--- src/rtl/cursor_trail_buffer.sv ---
// Purpose: ring buffer of recent on-screen cursor samples, hit-tested against the VGA scan point.
// Latency: trail_hit/trail_age are registered, one Clk after DrawX/DrawY; a write joins the test the edge after it lands.
// Backpressure: none; one hit result per Clk, samples are taken on frame ticks and never stalled.
//
// Ports: Clk/Reset (async, active-high); vs frame sync (active low); clear empties the trail;
//        cursorX/cursorY sample source; DrawX/DrawY scan point; trail_hit/trail_age hit result;
//        entry_count number of valid entries.
// Optional feature: define CURSOR_TRAIL_DEDUP_EN to skip samples equal to the newest valid entry.
module cursor_trail_buffer #(
  parameter int DEPTH      = 8,
  parameter int RADIUS     = 2,
  parameter int SAMPLE_DIV = 2
) (
  input  logic                       Clk,
  input  logic                       Reset,
  input  logic                       vs,
  input  logic                       clear,
  input  logic [9:0]                 cursorX,
  input  logic [9:0]                 cursorY,
  input  logic [9:0]                 DrawX,
  input  logic [9:0]                 DrawY,
  output logic                       trail_hit,
  output logic [$clog2(DEPTH)-1:0]   trail_age,
  output logic [$clog2(DEPTH):0]     entry_count
);

  localparam int AW = $clog2(DEPTH);
  localparam int CW = AW + 1;

  logic          vs_q,     vs_d;
  logic [3:0]    div_cnt_q, div_cnt_d;
  logic [AW-1:0] wr_ptr_q, wr_ptr_d;
  logic [CW-1:0] count_q,  count_d;
  logic [9:0]    mem_x_q [DEPTH];
  logic [9:0]    mem_y_q [DEPTH];
  logic [9:0]    mem_x_d [DEPTH];
  logic [9:0]    mem_y_d [DEPTH];
  logic          hit_q,    hit_d;
  logic [AW-1:0] age_q,    age_d;

  logic          tick;
  logic          sample;
  logic          on_screen;
  logic          is_dup;
  logic          do_write;

  // Per-entry hit test results
  logic          ent_hit [DEPTH];
  logic [AW-1:0] ent_age [DEPTH];

  assign tick      = vs_q & ~vs;
  assign sample    = tick && (div_cnt_q == 4'(SAMPLE_DIV - 1));
  assign on_screen = (cursorX < 10'd640) && (cursorY < 10'd480);

`ifdef CURSOR_TRAIL_DEDUP_EN
  logic [AW-1:0] newest_idx;
  assign newest_idx = wr_ptr_q - AW'(1);
  // An empty buffer never counts as a duplicate, whatever stale data sits in mem.
  assign is_dup = (count_q != '0) &&
                  (mem_x_q[newest_idx] == cursorX) &&
                  (mem_y_q[newest_idx] == cursorY);
`else
  assign is_dup = 1'b0;
`endif

  // clear beats a coincident sample
  assign do_write = sample && on_screen && !is_dup && !clear;

  // Frame divider, pointer, count and storage
  always_comb begin
    vs_d      = vs;
    div_cnt_d = div_cnt_q;
    wr_ptr_d  = wr_ptr_q;
    count_d   = count_q;
    for (int i = 0; i < DEPTH; i++) begin
      mem_x_d[i] = mem_x_q[i];
      mem_y_d[i] = mem_y_q[i];
    end

    // The divider keeps running through clears and dropped samples.
    if (tick) begin
      if (div_cnt_q == 4'(SAMPLE_DIV - 1)) div_cnt_d = '0;
      else                                 div_cnt_d = div_cnt_q + 4'd1;
    end

    if (clear) begin
      wr_ptr_d = '0;
      count_d  = '0;
    end else if (do_write) begin
      mem_x_d[wr_ptr_q] = cursorX;
      mem_y_d[wr_ptr_q] = cursorY;
      wr_ptr_d          = wr_ptr_q + AW'(1);
      if (count_q != CW'(DEPTH)) count_d = count_q + CW'(1);
    end
  end

  // Hit test against every valid entry
  always_comb begin
    logic signed [10:0] dx;
    logic signed [10:0] dy;
    logic        [10:0] adx;
    logic        [10:0] ady;
    for (int i = 0; i < DEPTH; i++) begin
      // Entry i was written (wr_ptr - 1 - i) samples ago; the AW-bit wrap is the mod DEPTH.
      ent_age[i] = wr_ptr_q - AW'(1) - AW'(i);
      dx  = $signed({1'b0, DrawX}) - $signed({1'b0, mem_x_q[i]});
      dy  = $signed({1'b0, DrawY}) - $signed({1'b0, mem_y_q[i]});
      adx = dx[10] ? 11'(-dx) : 11'(dx);
      ady = dy[10] ? 11'(-dy) : 11'(dy);
      ent_hit[i] = ({1'b0, ent_age[i]} < count_q) &&
                   (adx <= 11'(RADIUS)) && (ady <= 11'(RADIUS));
    end
  end

  // Youngest hit wins; age reads 0 when nothing hits.
  always_comb begin
    hit_d = 1'b0;
    age_d = '0;
    for (int i = 0; i < DEPTH; i++) begin
      if (ent_hit[i] && (!hit_d || ent_age[i] < age_d)) begin
        hit_d = 1'b1;
        age_d = ent_age[i];
      end
    end
  end

  always_ff @(posedge Clk or posedge Reset) begin
    if (Reset) begin
      vs_q      <= 1'b1;
      div_cnt_q <= '0;
      wr_ptr_q  <= '0;
      count_q   <= '0;
      hit_q     <= 1'b0;
      age_q     <= '0;
      for (int i = 0; i < DEPTH; i++) begin
        mem_x_q[i] <= '0;
        mem_y_q[i] <= '0;
      end
    end else begin
      vs_q      <= vs_d;
      div_cnt_q <= div_cnt_d;
      wr_ptr_q  <= wr_ptr_d;
      count_q   <= count_d;
      hit_q     <= hit_d;
      age_q     <= age_d;
      for (int i = 0; i < DEPTH; i++) begin
        mem_x_q[i] <= mem_x_d[i];
        mem_y_q[i] <= mem_y_d[i];
      end
    end
  end

  assign trail_hit   = hit_q;
  assign trail_age   = age_q;
  assign entry_count = count_q;

endmodule

--- config.mk ---
export PLATFORM = ihp-sg13g2
export DESIGN_NAME = cursor_trail_buffer
export DESIGN_NICKNAME = d
export VERILOG_FILES = /design/src/rtl/cursor_trail_buffer.sv
export SDC_FILE = /design/constraint.sdc
export NUM_CORES = 1
export LEC_CHECK = 0
export ABC_AREA = 1
export BUFFER_PORTS_ARGS = -buffer_cell sg13g2_buf_2
export CORE_MARGIN = 20
export CORE_UTILIZATION = 57
export CTS_BUF_LIST = sg13g2_buf_4 sg13g2_buf_8
export DETAILED_ROUTE_END_ITERATION = 6
export PLACE_DENSITY = 0.77
export SYNTH_ARGS = -nofsm -noshare
export SYNTH_HDL_FRONTEND = slang
export SYNTH_SLANG_ARGS = --single-unit
--- constraint.sdc ---
create_clock -name Clk -period 3.9 [get_ports Clk]
set_input_delay 0 -clock Clk [delete_from_list [all_inputs] [get_ports Clk]]
set_output_delay 0 -clock Clk [all_outputs]
set_load 0.005 [all_outputs]
--- ihp-sg13g2_excerpts/config.mk ---
# Excerpt of ihp-sg13g2/config.mk
# The design's config.mk overrides what is set with ?=.
export DONT_USE_CELLS += \
sg13g2_lgcp_1 \
sg13g2_sighold \
sg13g2_slgcp_1 \
sg13g2_dfrbp_2
export MIN_ROUTING_LAYER    ?= Metal2
export MAX_ROUTING_LAYER    ?= Metal5
--- ihp-sg13g2_excerpts/tech.lef ---
# Excerpt of ihp-sg13g2/lef/sg13g2_tech.lef
LAYER Metal2
  TYPE ROUTING ;
  DIRECTION VERTICAL ;
  PITCH 0.48 ;
  WIDTH 0.20 ;
END Metal2
LAYER Metal3
  TYPE ROUTING ;
  DIRECTION HORIZONTAL ;
  PITCH 0.42 ;
  WIDTH 0.20 ;
END Metal3
LAYER Metal4
  TYPE ROUTING ;
  DIRECTION VERTICAL ;
  PITCH 0.48 ;
  WIDTH 0.20 ;
END Metal4
LAYER Metal5
  TYPE ROUTING ;
  DIRECTION HORIZONTAL ;
  PITCH 0.42 ;
  WIDTH 0.20 ;
END Metal5
# Excerpt of ihp-sg13g2/lef/sg13g2_stdcell.lef
SITE CoreSite
  CLASS CORE ;
  SIZE 0.48 BY 3.78 ;
END CoreSite
--- ihp-sg13g2_excerpts/setRC.tcl ---
# Excerpt of ihp-sg13g2/setRC.tcl
# Resistance in kohm and capacitance in pF, per um of wire. Final timing uses extracted values instead.
set_layer_rc -layer Metal2 -resistance 2.53519E-03 -capacitance 1.69121E-04
set_layer_rc -layer Metal3 -resistance 1.54329E-03 -capacitance 1.82832E-04
set_layer_rc -layer Metal4 -resistance 6.31424E-04 -capacitance 1.66454E-04
set_layer_rc -layer Metal5 -resistance 6.84051E-04 -capacitance 8.57431E-05
set_wire_rc -signal -resistance 2.07259E-03 -capacitance 1.73072E-04
set_wire_rc -clock -resistance 2.48603E-03 -capacitance 1.44812E-04
--- ihp-sg13g2_excerpts/cells.lib ---
/* Excerpt of the cell library that the flow read, with its values unchanged. It holds, for a
   selection of cell families, the type with the most instances after synthesis of the first run. It
   also covers part of the worst setup path after layout of the first run. Some of that path's arcs
   have their delay table, in full. Other cells, attributes and tables are omitted. */
/* ihp-sg13g2/lib/sg13g2_stdcell_typ_1p20V_25C.lib */
library (sg13g2_stdcell_typ_1p20V_25C) {
  delay_model : table_lookup;
  capacitive_load_unit (1,pf);
  leakage_power_unit : "1pW";
  time_unit : "1ns";
  voltage_unit : "1V";
  nom_temperature : 25;
  nom_voltage : 1.2;
  operating_conditions (sg13g2_stdcell_typ_1p20V_25C) {
    process : 1;
    temperature : 25;
    voltage : 1.2;
  }
  lu_table_template (TIMING_DELAY_7x7ds1) {
    variable_1 : input_net_transition;
    variable_2 : total_output_net_capacitance;
  }
  cell (sg13g2_inv_1) {
    area : 5.4432;
    cell_leakage_power : 63.0032;
    pin (Y) {
      direction : "output";
      function : "!(A)";
    }
    pin (A) {
      direction : "input";
      capacitance : 0.00286745;
      rise_capacitance : 0.0029192;
      fall_capacitance : 0.00281571;
    }
  }
  cell (sg13g2_nand2_1) {
    area : 7.2576;
    cell_leakage_power : 81.2456;
    pin (Y) {
      direction : "output";
      function : "!(A*B)";
    }
    pin (A) {
      direction : "input";
      capacitance : 0.00288593;
      rise_capacitance : 0.00292764;
      fall_capacitance : 0.00284422;
    }
    pin (B) {
      direction : "input";
      capacitance : 0.00297812;
      rise_capacitance : 0.00309603;
      fall_capacitance : 0.0028602;
    }
  }
  cell (sg13g2_nand3_1) {
    area : 9.072;
    pin (Y) {
      direction : "output";
      function : "!(A*B*C)";
      timing () {
        related_pin : "B";
        timing_sense : negative_unate;
        timing_type : combinational;
        cell_fall (TIMING_DELAY_7x7ds1) {
          index_1 ("0.0186, 0.0966, 0.174, 0.3294, 0.6408, 1.263, 2.5074");
          index_2 ("0.001, 0.0234, 0.039, 0.0648, 0.108, 0.18, 0.3");
          values ( \
            "0.0533148, 0.188643, 0.281644, 0.435409, 0.692412, 1.12095, 1.83511", \
            "0.0793009, 0.223065, 0.316535, 0.470481, 0.727995, 1.15692, 1.87092", \
            "0.0964369, 0.254611, 0.349713, 0.504202, 0.761771, 1.19054, 1.9057", \
            "0.119542, 0.308527, 0.411013, 0.569884, 0.82877, 1.25777, 1.97299", \
            "0.151558, 0.395689, 0.514605, 0.689952, 0.960926, 1.39386, 2.10871", \
            "0.19783, 0.52577, 0.675432, 0.886294, 1.19177, 1.65365, 2.38264", \
            "0.268195, 0.709684, 0.911292, 1.18024, 1.55747, 2.09096, 2.88425" \
          );
        }
      }
    }
    pin (A) {
      direction : "input";
      capacitance : 0.00287977;
      rise_capacitance : 0.00291574;
      fall_capacitance : 0.0028438;
    }
    pin (B) {
      direction : "input";
      capacitance : 0.00300949;
      rise_capacitance : 0.00311491;
      fall_capacitance : 0.00290407;
    }
    pin (C) {
      direction : "input";
      capacitance : 0.00297917;
      rise_capacitance : 0.00310025;
      fall_capacitance : 0.00285809;
    }
  }
  cell (sg13g2_nor2_1) {
    area : 7.2576;
    cell_leakage_power : 82.9235;
    pin (Y) {
      direction : "output";
      function : "!(A+B)";
    }
    pin (A) {
      direction : "input";
      capacitance : 0.00304068;
      rise_capacitance : 0.00301218;
      fall_capacitance : 0.00306918;
    }
    pin (B) {
      direction : "input";
      capacitance : 0.00291906;
      rise_capacitance : 0.00299277;
      fall_capacitance : 0.00284534;
    }
  }
  cell (sg13g2_nor2_2) {
    area : 10.8864;
    pin (Y) {
      direction : "output";
      function : "!(A+B)";
      timing () {
        related_pin : "B";
        timing_sense : negative_unate;
        timing_type : combinational;
        cell_rise (TIMING_DELAY_7x7ds1) {
          index_1 ("0.0186, 0.0966, 0.174, 0.3294, 0.6408, 1.263, 2.5074");
          index_2 ("0.001, 0.0234, 0.039, 0.0648, 0.108, 0.18, 0.3");
          values ( \
            "0.0310609, 0.0993172, 0.144975, 0.219761, 0.344584, 0.552478, 0.899323", \
            "0.0515849, 0.133242, 0.179925, 0.255235, 0.380412, 0.588677, 0.935714", \
            "0.062146, 0.161613, 0.212425, 0.289809, 0.415365, 0.623506, 0.970105", \
            "0.0767924, 0.204997, 0.266687, 0.354271, 0.486423, 0.696637, 1.04305", \
            "0.0960221, 0.26652, 0.346924, 0.456857, 0.612191, 0.839146, 1.19266", \
            "0.121341, 0.34647, 0.454533, 0.599503, 0.797765, 1.07213, 1.46405", \
            "0.153764, 0.45101, 0.594452, 0.790402, 1.05603, 1.41106, 1.90204" \
          );
        }
      }
    }
    pin (A) {
      direction : "input";
      capacitance : 0.00580332;
      rise_capacitance : 0.0057576;
      fall_capacitance : 0.00584904;
    }
    pin (B) {
      direction : "input";
      capacitance : 0.00560432;
      rise_capacitance : 0.00575112;
      fall_capacitance : 0.00545751;
    }
  }
}
## Word level (Yosys, flattened, before mapping)

Index checks and enable logic that the tools add are counted.

| cells by class | value |
|---|---|
| add/subtract/negate cells | 43 |
| bitwise logic cells | 4 |
| multiplexer cells | 42 |
| magnitude comparators | 35 |
| reduce and logical (&&, ||, !) cells | 47 |
| eq/ne operators | 2 |

Operator list:

| cell | count |
|---|---|
| <= comparator 11 x 2 -> 1 bit (second input constant) | 16 |
| 2-to-1 mux 11 bit | 16 |
| negation 11 bit | 16 |
| subtractor 10 x 10 -> 11 bit | 16 |
| bitwise mux 80 bit | 2 |
| less-than comparator 3 x 4 -> 1 bit | 8 |
| demux 10 bit (select 3 bit) | 1 |
| 2-to-1 mux 3 bit | 10 |
| logical AND 1 bit | 28 |
| less-than comparator 3 bit | 7 |
| 2-to-1 mux 4 bit | 4 |
| subtractor 3 bit (second input constant) | 4 |
| less-than comparator 10 bit (second input constant) | 1 |
| less-than comparator 10 x 9 -> 1 bit (second input constant) | 1 |
| 2-to-1 mux 10 bit | 1 |
| adder 4 x 1 -> 4 bit (second input constant) | 2 |
| zero test 1 bit | 8 |
| 2-to-1 mux 1 bit | 8 |
| logical OR 1 bit | 7 |
| subtractor 3 x 1 -> 3 bit (second input constant) | 2 |
| subtractor 3 x 2 -> 3 bit (second input constant) | 2 |
| equality test 4 x 1 -> 1 bit (second input constant) | 1 |
| >= comparator 4 bit (second input constant) | 1 |
| less-than comparator 4 x 1 -> 1 bit (second input constant) | 1 |
| other kinds (7) | 10 |

| storage, ports and cells | value |
|---|---|
| output and inout bits | 8 |
| logic and storage cells | 195 |
| input bits | 44 |
| register bits after elaboration | 176 |

## Logic depth before layout (Yosys ltp)

Gate-level depths: netlist of the first run.

| logic depth | value |
|---|---|
| word-level depth | 35 |
| mapped depth | 65 |
| mapped depth without buffers | 64 |

## Worst setup path before layout of the first run

Ideal clock, no wire load.

| timing path | value |
|---|---|
| kind | flip-flop to flip-flop |
| start | reg mem_y_q[51] (netlist name) |
| end | reg age_q[0] (netlist: trail_age[0]) |
| cell stages (with the launch flop) | 54 |
| setup slack | 52 ps |
| clock period less this slack | 3,848 ps |
| setup time | 118 ps |
| arrival | 3,730 ps |
| path buffers | 0 |
| data required time | 3,782 ps |
| cells stage by stage | dfrbpq_1 xor2_1 nor2_1 a21oi_1 nor2b_1 a21oi_2 nor2b_1 a21oi_1 a21oi_2 nand2_2 nand2_1 xnor2_1 nor2b_1 nand2_1 nor2_2 nand2_1 nand2_1 nand2_1 [... 18 more ...] nor2_2 nand2_2 nand2_2 nand2_2 o21ai_1 inv_2 a21oi_2 nand2_2 nand2_2 nand2_2 nand2_2 nor2b_2 nor2_2 nand2_2 nand2_2 nand2_2 nand2_2 nand2_2 |

| on the way | value |
|---|---|
| longest elaborated chain between the ends | 27 |
| elaborated cells on any way between the ends | 37 |
| classes of those cells | add/sub (2); order compare (6); mux (12); reduce/logical (17) |

Ends and longest elaborated chain:

| item | line | RTL |
|---|---|---|
| start, declared | 35 | `logic [9:0] mem_y_q [DEPTH];` |
| start signal, assigned by index | 148 | `mem_y_q[i] <= mem_y_d[i];` |
| subtractor 10 x 10 -> 11 bit * | 107 | `dy = $signed({1'b0, DrawY}) - $signed({1'b0, mem_y_q[i]});` |
| negation 11 bit | 109 | `ady = dy[10] ? 11'(-dy) : 11'(dy);` |
| 2-to-1 mux 11 bit * | 109 |  |
| <= comparator 11 x 2 -> 1 bit * | 111 | `(adx <= 11'(RADIUS)) && (ady <= 11'(RADIUS));` |
| logical AND 1 bit * | 111 |  |
| logical AND 1 bit * | 120 | `if (ent_hit[i] && (!hit_d \|\| ent_age[i] < age_d)) begin` |
| 2-to-1 mux 3 bit / 2-to-1 mux 1 bit (equally long branches) | 120 |  |
| less-than comparator 3 bit / zero test 1 bit (equally long branches) | 120 |  |
| [... 12 more ...] | - |  |
| logical OR 1 bit | 120 |  |
| logical AND 1 bit | 120 |  |
| 2-to-1 mux 3 bit / 2-to-1 mux 1 bit (equally long branches) | 120 |  |
| less-than comparator 3 bit / zero test 1 bit (equally long branches) | 120 |  |
| logical OR 1 bit | 120 |  |
| logical AND 1 bit | 120 |  |
| 2-to-1 mux 3 bit * | 120 |  |
| via age_d[0] | 39 | `logic [AW-1:0] age_q, age_d;` |
| end signal, assigned | 145 | `age_q <= age_d;` |
| end, declared | 39 |  |

The timed path passes the listed nets; every way through them passes the cells marked *.
A chain may end at the register's enable or synchronous reset.

## Worst setup path after layout of the first run

| timing path | value |
|---|---|
| start | reg mem_y_q[60] (netlist name) |
| end | reg age_q[2] (netlist: trail_age[2]) |

| on the way | value |
|---|---|
| longest elaborated chain between the ends | 31 |
| elaborated cells on any way between the ends | 43 |
| classes of those cells | add/sub (2); order compare (7); mux (14); reduce/logical (20) |

Ends and longest elaborated chain:

| item | line |
|---|---|
| subtractor 10 x 10 -> 11 bit * | 107 |
| negation 11 bit | 109 |
| 2-to-1 mux 11 bit * | 109 |
| <= comparator 11 x 2 -> 1 bit * | 111 |
| logical AND 1 bit * | 111 |
| logical AND 1 bit * | 120 |
| 2-to-1 mux 3 bit / 2-to-1 mux 1 bit (equally long branches) | 120 |
| less-than comparator 3 bit / zero test 1 bit (equally long branches) | 120 |
| [... 16 more ...] | - |
| logical OR 1 bit | 120 |
| logical AND 1 bit | 120 |
| 2-to-1 mux 3 bit / 2-to-1 mux 1 bit (equally long branches) | 120 |
| less-than comparator 3 bit / zero test 1 bit (equally long branches) | 120 |
| logical OR 1 bit | 120 |
| logical AND 1 bit | 120 |
| 2-to-1 mux 3 bit * | 120 |
| via age_d[2] | 39 |

Marks and branches as above.

## The excerpt's cells in the synthesized netlist of the first run

Cells by type:

| cell type | count | area of all instances (um2) |
|---|---|---|
| nand2_1 | 550 | 3,991.7 |
| inv_1 | 294 | 1,600.3 |
| nor2_1 | 258 | 1,872.5 |
| nand3_1 | 135 | 1,224.7 |
| nor2_2 | 30 | 326.6 |
| other types (33) | 1,285 | 20,801.6 |
| all cells | 2,552 | 29,817.4 |

## Cell delays on the worst setup path of the routed design of the first run

With extracted wires. A load is pins plus wire; the timer also models wire resistance, so a delay can differ from the table's value at that load.

| start of the path | value |
|---|---|
| kind | flip-flop to flip-flop |
| launch clock arrival | 0.3105 ns |

Arc by arc:

| cell type | timing arc | edge in and out | wire delay to the input (ns) | slew at the input (ns) | fanout | load (pF) | cell delay (ns) |
|---|---|---|---|---|---|---|---|
| dfrbpq_2 | CLK->Q | rise->rise | 0.0000 | 0.0295 | 2 | 0.0177 | 0.1988 |
| inv_4 | A->Y | rise->fall | 0.0002 | 0.0486 | 2 | 0.0140 | 0.0316 |
| nor2_2 | B->Y | fall->rise | 0.0003 | 0.0212 | 2 | 0.0112 | 0.0631 |
| o21ai_1 | A2->Y | rise->fall | 0.0002 | 0.0632 | 2 | 0.0103 | 0.0946 |
| nand2_2 | A->Y | fall->rise | 0.0001 | 0.0796 | 1 | 0.0075 | 0.0470 |
| nand2_2 | A->Y | rise->fall | 0.0001 | 0.0383 | 2 | 0.0136 | 0.0620 |
| nand2_2 | A->Y | fall->rise | 0.0002 | 0.0534 | 2 | 0.0088 | 0.0417 |
| nand3_1 | A->Y | rise->fall | 0.0001 | 0.0413 | 2 | 0.0147 | 0.1364 |
| nand3_1 | A->Y | fall->rise | 0.0002 | 0.1411 | 2 | 0.0108 | 0.0978 |
| nand3_1 | A->Y | rise->fall | 0.0001 | 0.0766 | 3 | 0.0150 | 0.1536 |
| nand3_1 | A->Y | fall->rise | 0.0002 | 0.1476 | 1 | 0.0082 | 0.0885 |
| nand2_2 | B->Y | rise->fall | 0.0001 | 0.0683 | 3 | 0.0275 | 0.1107 |
| [... 31 more ...] | - | - | - | - | - | - | - |
| nand3_1 | B->Y | rise->fall | 0.0002 | 0.0897 | 1 | 0.0070 | 0.1149 |
| nand2_1 | A->Y | fall->rise | 0.0001 | 0.0919 | 1 | 0.0066 | 0.0636 |
| nand2_2 | B->Y | rise->fall | 0.0001 | 0.0491 | 1 | 0.0077 | 0.0582 |
| nand2_2 | A->Y | fall->rise | 0.0001 | 0.0398 | 3 | 0.0162 | 0.0496 |
| nand2_2 | A->Y | rise->fall | 0.0001 | 0.0487 | 4 | 0.0269 | 0.0970 |
| nand2_2 | B->Y | fall->rise | 0.0004 | 0.1033 | 1 | 0.0070 | 0.0612 |
| nand2_2 | A->Y | rise->fall | 0.0001 | 0.0429 | 3 | 0.0157 | 0.0686 |
| a21oi_1 | A1->Y | fall->rise | 0.0001 | 0.0600 | 1 | 0.0108 | 0.1195 |
| nand2_2 | B->Y | rise->fall | 0.0002 | 0.1181 | 4 | 0.0178 | 0.1043 |
| nand2_2 | A->Y | fall->rise | 0.0002 | 0.0718 | 3 | 0.0215 | 0.0700 |
| nand2_2 | B->Y | rise->fall | 0.0002 | 0.0673 | 1 | 0.0091 | 0.0673 |
| nand2_2 | A->Y | fall->rise | 0.0001 | 0.0423 | 1 | 0.0027 | 0.0288 |

| end of the path | value |
|---|---|
| arrival | 4.7969 ns |
| data required time | 4.0825 ns |
| setup slack | -0.7144 ns |

==> results of run 1 <==
-- state kept, by name, summed over array words and instances (netlist names) --
register,flops
div_cnt_q,4
entry_count,4
mem_x_q,80
mem_y_q,80
trail_age,3
trail_hit,1
vs_q,1
wr_ptr_q,3
-- worst register-to-register path: cells and delay by family (launching register included) --
family	cells	stage delay, ns
AOI/OAI and AO/OA	5	0.58
buffers and inverters	2	0.08
DFF	1	0.20
and+or+nand+nor	47	3.63
-- worst paths after layout --
path / from / to / slack, ns / cells past startpoint
worst max-delay path: mem_y_q[60] / trail_age[2] / -0.71 / 54
worst max register to register: mem_y_q[60] / trail_age[2] / -0.71 / 54
worst min register to register: mem_y_q[49] / mem_y_q[49] / 0.28 / 2
worst min-delay path: cursorX[3] / mem_x_q[73] / 0.08 / 3
max in group asynchronous: Reset / mem_x_q[61] / 2.82 / 6
min in group asynchronous: Reset / mem_x_q[3] / 0.14 / 3
-- cell families after synthesis --
logic type      synth area share [%]
xor+xnor                        11.4
buf+inv                         9.44
mux                            0.122
compound gates                  12.4
flops                           28.9
simple gates                    37.7
-- power by group --
| part | switching (mW) | internal (mW) | total [mW] |
|---|---|---|---|
| registers | 0.0542 | 2.58 | 2.63 |
| clock network | 0.604 | 0.934 | 1.54 |
| logic | 1.18 | 0.781 | 1.96 |
-- through the flow --
step,instance area (µm²),hold slack [ns],TNS [ns],utilization [%],power (mW)
2_1_floorplan,29800,0.0508,0,-,3.96
3_3_place_gp,32900,0.121,-0.792,64.5,4.46
3_5_place_dp,32900,0.123,-1.49,64.5,4.54
4_1_cts,34700,0.0471,-1.50,68.0,6.09
5_1_grt,34700,0.0579,-3.28,68.2,6.43
6_report,34700,0.0768,-2.12,68.2,6.13
-- per-layer routing --
layer	vias up	track usage, %	wire, µm
Metal5	-	0	104
Metal3	778	20.1	30800
Metal2	8163	31.8	34700
Metal4	20	0.815	5830
Metal1	9250	-	-
-- layout by cell type, fill, tap and decap left out, drive strengths merged, types with 9 or more instances in the layout --
cell	instances
a21o	17
a21oi	121
a22oi	12
and2	9
buf	609
dfrbpq	176
dlygate4sd3	20
inv	330
nand2	647
nand2b	111
nand3	135
nand3b	11
nand4	20
nor2	288
nor2b	78
nor3	26
nor4	18
o21ai	234
xnor2	153
xor2	81
-- timing repair --
item	4_1_cts	5_1_grt
gates cloned	0	0
setup buffers	21	5
hold buffers	20	0
hold endpoints to repair	37	0
gates resized for setup	13	11
pin swaps	17	13
setup endpoints to repair	3	3
-- cell type report --
cell class	instances	area (µm²)
Clock buffer	49	1160
Clock inverter	16	87.1
Fill cell	2630	16200
Inverter	314	1770
Multi-Input combinational cell	1972	18500
Sequential cell	176	8620
Timing Repair Buffer	580	4630
==> results.txt, run 1 <==
clk slew on worst S/H paths: 0.03 ns
Max transition margin: 83.6%
Worst Max-Slew Pin Slew: 0.411 ns
Leakage: 1200 nW
Avg WL per Cell: 23.0 µm
DR vias/cell: 5.86
TritonRoute pass-1 iters: 5
Crit path top cell by count: nand2_2
slowest CP cell: dfrbpq_2
failing checks: max-fanout violations, negative setup slack
register area share after synthesis: 28.9%
die footprint: 72200 µm²
Non-Filler Instances: 3107
Bufs and invs on worst path: 2
hpwl dp: 58.7 mm
Post-synth top cells: nand2_1, inv_1, nor2_1
Die Span X: 269 µm
first-pass GRT wire length: 111 mm
Tmin final: 4.61 ns
CP top delay family: simple AND/OR/NAND/NOR gates
most frequent cell after synthesis: nand2_1
worst stage delay on the critical path: 0.20 ns
RSZ-0062 raised after global routing: true
yosys warns: 1
Pwr Density: 177 nW/µm²
final hold violation count: 0
DRT Wirelength: 71.5 mm
gr usage total: 12.9%
post-synth cell types: 38
post-route ant nets: 0
number of max-cap violations: 0
clock skew: 0.0144 ns
diode count: 0
CP Capture Type: flop
Yosys top cell area share: 28.9%
FMAX: 0.217 GHz
critical path required time: 4.08 ns
Layout area overhead: 16.5%
Mapped Nets: 2596
peak supply drop: 0.00683 V
Setup Slack @ Placement: -0.503 ns
status: complete, but fails checks
DRT iter0 DRCs: 1173
max-slew violations: 0
kind of start point of the critical path: flop
Critical Path AT: 4.80 ns
share of cells above drive strength 1: 10.7%
number of global-route vias before repair: 17.2k
fin nets: 3137
top cells by area, synth: dfrbpq_1, nand2_1, xnor2_1
root cell of the clock tree: buf_8
Synth Area per Inst: 11.7 µm²
Final setup viols: 3
Post-Synthesis Cells: 2552
# H-tree levels: 5
number of cell rows: 59
Setup WS post-layout: -0.714 ns
placed cells: 2996
Post-route DRC: 0
HP Class: in2reg
# clock sinks: 176
synthesized cell area: 29800 µm²
fin crit share: 118%
io pins: 52
most used flip-flop cell after synthesis: dfrbpq_1
flops & latches, synth: 176
cell taking the most area after synthesis: dfrbpq_1
Initial Util: 58.5%
Clock Latency Late Sink: 0.31 ns
initial antenna violation count: 0
TritonCTS clock tree: done
via count: 18.2k
core area: 51000 µm²
I/O Buffers: 51
GPL Wtd Cong: 0.529
CP max FO: 5
Max Root-Sink Buffers: 3
largest net degree at the start of global routing: 17
gr ovfl total: 0
CP Class: reg2reg
max-fanout violation count: 1
Tap Cells: 0
CTS buffer count: 49
Die Ht: 269 µm
Power figures use the tool's default switching activity.
==> run 2: changes to the inputs <==
Settings changed: CELL_PAD_IN_SITES_DETAIL_PLACEMENT set to 1, CELL_PAD_IN_SITES_GLOBAL_PLACEMENT set to 2, CORE_UTILIZATION 57 to 36, PLACE_DENSITY 0.77 to 0.79, SLEW_MARGIN set to 20.
==> results.txt, run 2 (same netlist as run 1, synthesis figures left out) <==
GPL Wtd Cong: 0.491 (-7.1%)
TritonCTS clock tree: done
CP Class: reg2reg
core area: 81500 µm² (+60%)
kind of start point of the critical path: flop
DRT iter0 DRCs: 769 (-34%)
status: complete, but fails checks
slowest CP cell: dfrbpq_2
R2R setup slack: -0.62 ns (+0.10 ns)
Clock Latency Late Sink: 0.33 ns (+0.02 ns)
post-route ant nets: 0 (unchanged)
fin nets: 3235 (+3.1%)
DR vias/cell: 5.61 (-4.3%)
CP Capture Type: flop
first-pass GRT wire length: 127 mm (+15%)
Tmin final: 4.52 ns (-0.0987 ns)
most frequent cells in the layout: buf_1, nand2_1, inv_1
largest net degree at the start of global routing: 17 (unchanged)
Leakage: 2680 nW (+120%)
Gate power share: 33.5% (+1.5 points)
TritonRoute pass-1 iters: 4 (-1)
Pwr Density: 177 nW/µm² (+0.17%)
DRT Wirelength: 83.0 mm (+16%)
sw power: 1.91 mW (+3.7%)
number of max-cap violations: 0 (unchanged)
diode count: 0 (unchanged)
max-fanout violation count: 1 (unchanged)
commonest non-fill, non-tap cell in the layout: buf_1
Metal3 routed WL: 37.6 mm (+22%)
Setup WS post-layout: -0.616 ns (+0.0987 ns)
Die Span X: 328 µm (+22%)
die footprint: 107000 µm² (+49%)
clock share of power: 24.6% (-0.5 points)
via count: 18.0k (-1.3%)
Sw Share: 30.4% (+0.44 points)
Critical Path AT: 4.72 ns (-0.08 ns)
Tot Pwr: 6.27 mW (+2.3%)
clk slew on worst S/H paths: 0.03 ns (about the same)
routed wl Metal4: 1.63 mm (-72%)
# clock sinks: 176 (unchanged)
io pins: 52 (unchanged)
gr usage total: 10.1% (-2.7 points)
final hold violation count: 0 (unchanged)
HP Class: in2reg
Die Ht: 328 µm (+22%)
Max transition margin: 80.8% (-2.8 points)
Setup Slack @ Placement: -0.566 ns (-0.0624 ns)
Avg WL per Cell: 25.9 µm (+13%)
CP max FO: 5 (unchanged)
peak supply drop: 0.00979 V (+43%)
# H-tree levels: 5 (unchanged)
worst stage delay on the critical path: 0.19 ns (about the same)
max-slew violations: 0 (unchanged)
share of cells above drive strength 1: 10.5% (-0.27 points)
Final setup viols: 3 (unchanged)
Crit path top cell by count: nand2_2
I/O Buffers: 51 (unchanged)
FMAX: 0.221 GHz (+2.2%)
Final Cell Area: 35500 µm² (+2.1%)
clock skew: 0.00924 ns (-0.00516 ns)
Max Root-Sink Buffers: 3 (unchanged)
Int Pwr: 4.36 mW (+1.6%)
critical path required time: 4.11 ns (+0.03 ns)
hpwl dp: 70.2 mm (+20%)
Tap Cells: 0 (unchanged)
Worst Max-Slew Pin Slew: 0.482 ns (+0.0703 ns)
root cell of the clock tree: buf_8
top flop regs: mem_x_q: 80 flops, mem_y_q: 80 flops
gr ovfl total: 0 (unchanged)
DP Area: 33500 µm² (+2.0%)
CTS buffer count: 49 (unchanged)
Metal2 WL: 43.7 mm (+26%)
failing checks: max-fanout violations, negative setup slack
Initial Util: 36.6% (-22 points)
Layout area overhead: 18.9%
initial antenna violation count: 0 (unchanged)
number of global-route vias before repair: 18.7k (+8.8%)
WHS: 0.0719 ns (-0.00489 ns)
fin crit share: 116% (-2.5 points)
sequential power share: 41.9% (-1.0 points)
Post-route DRC: 0 (unchanged)
RSZ-0062 raised after global routing: true
number of cell rows: 75 (+27%)
## run 2: cell types whose count changed in the layout (fill, tap and decap cells not counted), sizes merged
cell         change
dlygate4sd3      +1
buf             +97
## run 2: stage by stage
stage	std cells	utilization [%]	setup TNS, ns
floorplan	2552	-	0
global placement	3084	41.1	-1.01
detailed placement	3084	41.1	-1.68
CTS	3190	43.3	-1.45
global route	3205	43.5	-3.26
finish	3205	43.5	-1.83
## run 2: worst max-delay path, delay by kind of cell, from the launching register on
| kind | cells | cell delay [ns] |
|---|---|---|
| and+or+nand+nor | 49 | 3.37 |
| buffers and inverters | 6 | 0.49 |
| AOI/OAI and AO/OA | 3 | 0.34 |
| DFF | 1 | 0.19 |
## run 2: layout make-up
| class | instances | area (µm²) |
|---|---|---|
| clock buffers | 49 | 1160 |
| clock inverters | 16 | 87.1 |
| fillers | 6442 | 46100 |
| inverters | 314 | 1770 |
| multi-input cells | 1972 | 18500 |
| flip-flops and latches | 176 | 8620 |
| repair buffers | 678 | 5370 |
## run 2: final timing paths
check / cells past startpoint / endpoint / from
max: 58 / trail_age[1] / mem_y_q[70]
min: 3 / mem_x_q[43] / cursorX[3]
max reg2reg: 58 / trail_age[1] / mem_y_q[70]
min reg2reg: 2 / mem_y_q[39] / mem_y_q[39]
max in group asynchronous: 6 / div_cnt_q[0] / Reset
min in group asynchronous: 3 / mem_x_q[9] / Reset
## run 2: what timing repair did
| action | 4_1_cts | 5_1_grt |
|---|---|---|
| pin swaps | 18 | 16 |
| resized for setup | 10 | 9 |
| setup buffers | 20 | 17 |
| hold buffers | 21 | 0 |
| endpoints found under the hold margin | 43 | 0 |
| setup endpoints to repair | 3 | 3 |
## run 2: power groups by stage
stage          Combinational, mW  Clock (mW)  Sequential (mW)
6_report                    2.10        1.54             2.63
5_1_grt                     2.36        1.63             2.64
4_1_cts                     2.05        1.56             2.63
3_5_place_dp                1.99           0             2.65
3_3_place_gp                1.91           0             2.65
2_1_floorplan               1.30           0             2.66
## run 2: per-layer routing
metal   vias to the layer above  part of all wire (%)  track usage, %
Metal1                     9467                     -               -
Metal2                     8250                    53            24.5
Metal3                      255                    45            16.8
Metal4                        4                   2.0          0.0318
Metal5                        -                 0.072               0
==> run 3: changes to the inputs <==
Settings changed: CTS_BUF_LIST sg13g2_buf_4 sg13g2_buf_8 to sg13g2_buf_16.
==> results.txt, run 3 (same netlist as run 1, synthesis figures left out) <==
status: complete, but fails checks
failing checks: max-fanout violations, negative setup slack
FMAX: 0.219 GHz (-1.1%)
Die Span X: 328 µm (unchanged)
critical path required time: 4.08 ns (-0.03 ns)
Max Root-Sink Buffers: 3 (unchanged)
TritonRoute pass-1 iters: 4 (unchanged)
Hold Path Stages: 3 (unchanged)
final core occ: 45.0% (+1.5 points)
most frequent cells in the layout: buf_1, nand2_1, inv_1
Leakage: 2630 nW (-1.6%)
worst stage delay on the critical path: 0.20 ns (about the same)
TritonCTS clock tree: done
Max transition margin: 80.2% (-0.59 points)
hold path start: cursorX[3]
placed cells: 3084 (unchanged)
Clock Latency Late Sink: 0.30 ns (-0.03 ns)
largest net degree at the start of global routing: 17 (unchanged)
io pins: 52 (unchanged)
number of global-route vias before repair: 18.8k (+0.50%)
DRT Wirelength: 84.1 mm (+1.3%)
WHS: 0.0967 ns (+0.0248 ns)
Metal2 WL: 44.6 mm (+2.2%)
slowest CP cell: nand4_1
R2R setup slack: -0.66 ns (-0.05 ns)
cell depth of the worst setup path: 57 (-1.7%)
Bufs and invs on worst path: 6 (unchanged)
I/O Buffers: 51 (unchanged)
DRT iter0 DRCs: 828 (+7.7%)
Final setup viols: 3 (unchanged)
fin nets: 3244 (+0.28%)
reg2reg start: mem_y_q[70]
Worst Max-Slew Pin Slew: 0.497 ns (+0.0148 ns)
fin crit share: 117% (+1.2 points)
Tmin final: 4.56 ns (+0.0480 ns)
RSZ-0062 raised after global routing: true
core area: 81500 µm² (unchanged)
R2R depth: 57 (-1.7%)
Fin Setup TNS: -1.99 ns (-0.151 ns)
first-pass GRT wire length: 129 mm (+1.1%)
DR vias/cell: 5.61 (about the same)
CTS buffer count: 49 (unchanged)
number of max-cap violations: 0 (unchanged)
max-slew violations: 0 (unchanged)
clock skew: 0.00599 ns (-0.00326 ns)
Setup WS post-layout: -0.664 ns (-0.0480 ns)
gr ovfl total: 0 (unchanged)
Tot Pwr: 7.36 mW (+17%)
area occupied by multi-input gates: 18500 µm² (+0.26%)
endpoint with the worst hold slack: mem_x_q[63]
Crit path top cell by count: nand2_2
Metal3 Use GR: 16.9% (+0.063 points)
Tap Cells: 0 (unchanged)
Metal3 routed WL: 37.9 mm (+0.66%)
share of cells above drive strength 1: 11.0% (+0.47 points)
# H-tree levels: 5 (unchanged)
hpwl dp: 70.2 mm (unchanged)
Setup Slack @ Placement: -0.566 ns (unchanged)
Post-route DRC: 0 (unchanged)
commonest non-fill, non-tap cell in the layout: buf_1
Final Cell Area: 36700 µm² (+3.4%)
top flop regs: mem_x_q: 80 flops, mem_y_q: 80 flops
GPL Wtd Cong: 0.491 (unchanged)
final hold violation count: 0 (unchanged)
number of cell rows: 75 (unchanged)
Pwr Density: 201 nW/µm² (+14%)
CP top delay family: simple AND/OR/NAND/NOR gates
CP max FO: 5 (unchanged)
gr usage total: 10.3% (+0.12 points)
via count: 18.0k (+0.37%)
die footprint: 107000 µm² (unchanged)
Metal2 global-route usage: 24.9% (+0.45 points)
HP Class: in2reg
Layout area overhead: 22.9%
Reg area: 8620 µm² (unchanged)
peak supply drop: 0.0126 V (+28%)
Avg WL per Cell: 26.2 µm (+1.0%)
Non-Filler Instances: 3214 (+0.28%)
CP Class: reg2reg
RR Endpoint: trail_age[1]
diode count: 0 (unchanged)
Die Ht: 328 µm (unchanged)
Initial Util: 36.6% (unchanged)
# clock sinks: 176 (unchanged)
kind of start point of the critical path: flop
max-fanout violation count: 1 (unchanged)
clk slew on worst S/H paths: 0.02 ns (about the same)
CP Capture Type: flop
initial antenna violation count: 0 (unchanged)
routed wl Metal4: 1.58 mm (-3.0%)
Layout fillers: 6369 (-1.1%)
root cell of the clock tree: buf_16
post-route ant nets: 0 (unchanged)
Metal4 GRT Util: 0.0318% (unchanged)
Critical Path AT: 4.74 ns (+0.02 ns)
GRT busiest layer: Metal2
DP Area: 33500 µm² (unchanged)
## run 3: changes by cell type in the layout (fill, tap and decap cells not counted), sizes merged
| cell | delta |
|---|---|
| buf | +9 |
## run 3: cell type report
type | instances | share of cell area [%]
Multi-Input combinational cell | 1972 | 50.5
Sequential cell | 176 | 23.5
Timing Repair Buffer | 687 | 14.9
Clock buffer | 49 | 6.06
Inverter | 314 | 4.82
Clock inverter | 16 | 0.238
## run 3: how the worst max path moves through the flow
stage | startpoint | to | slack, ns
4_1_cts | mem_y_q[70] | trail_age[1] | -0.50
3_5_place_dp | mem_y_q[70] | trail_age[1] | -0.57
3_3_place_gp | mem_y_q[70] | trail_age[2] | -0.34
2_1_floorplan | mem_y_q[51] | trail_age[0] | 0.05
6_report | mem_y_q[70] | trail_age[1] | -0.66
5_1_grt | mem_y_q[71] | trail_age[1] | -1.15
## run 3: timing repair
item,4_1_cts,5_1_grt
setup buffers,23,21
endpoints found under the setup margin,3,3
resized for setup,11,24
hold buffers,21,0
hold endpoints to repair,36,0
pin swaps,24,37
## run 3: power by group
part	switching (mW)	internal (mW)	total, mW
registers	0.0508	2.58	2.64
clock network	0.765	1.83	2.60
logic	1.26	0.864	2.13
## run 3: routing by layer
| metal | part of all wire [%] | vias to the layer above |
|---|---|---|
| Metal2 | 53 | 8321 |
| Metal4 | 1.9 | 2 |
| Metal5 | 0.0095 | - |
| Metal3 | 45 | 230 |
| Metal1 | - | 9489 |
## run 3: worst min-delay path: stages
cell,delay (ns)
buf_2,0.05
inv_1,0.16
o21ai_1,0.12
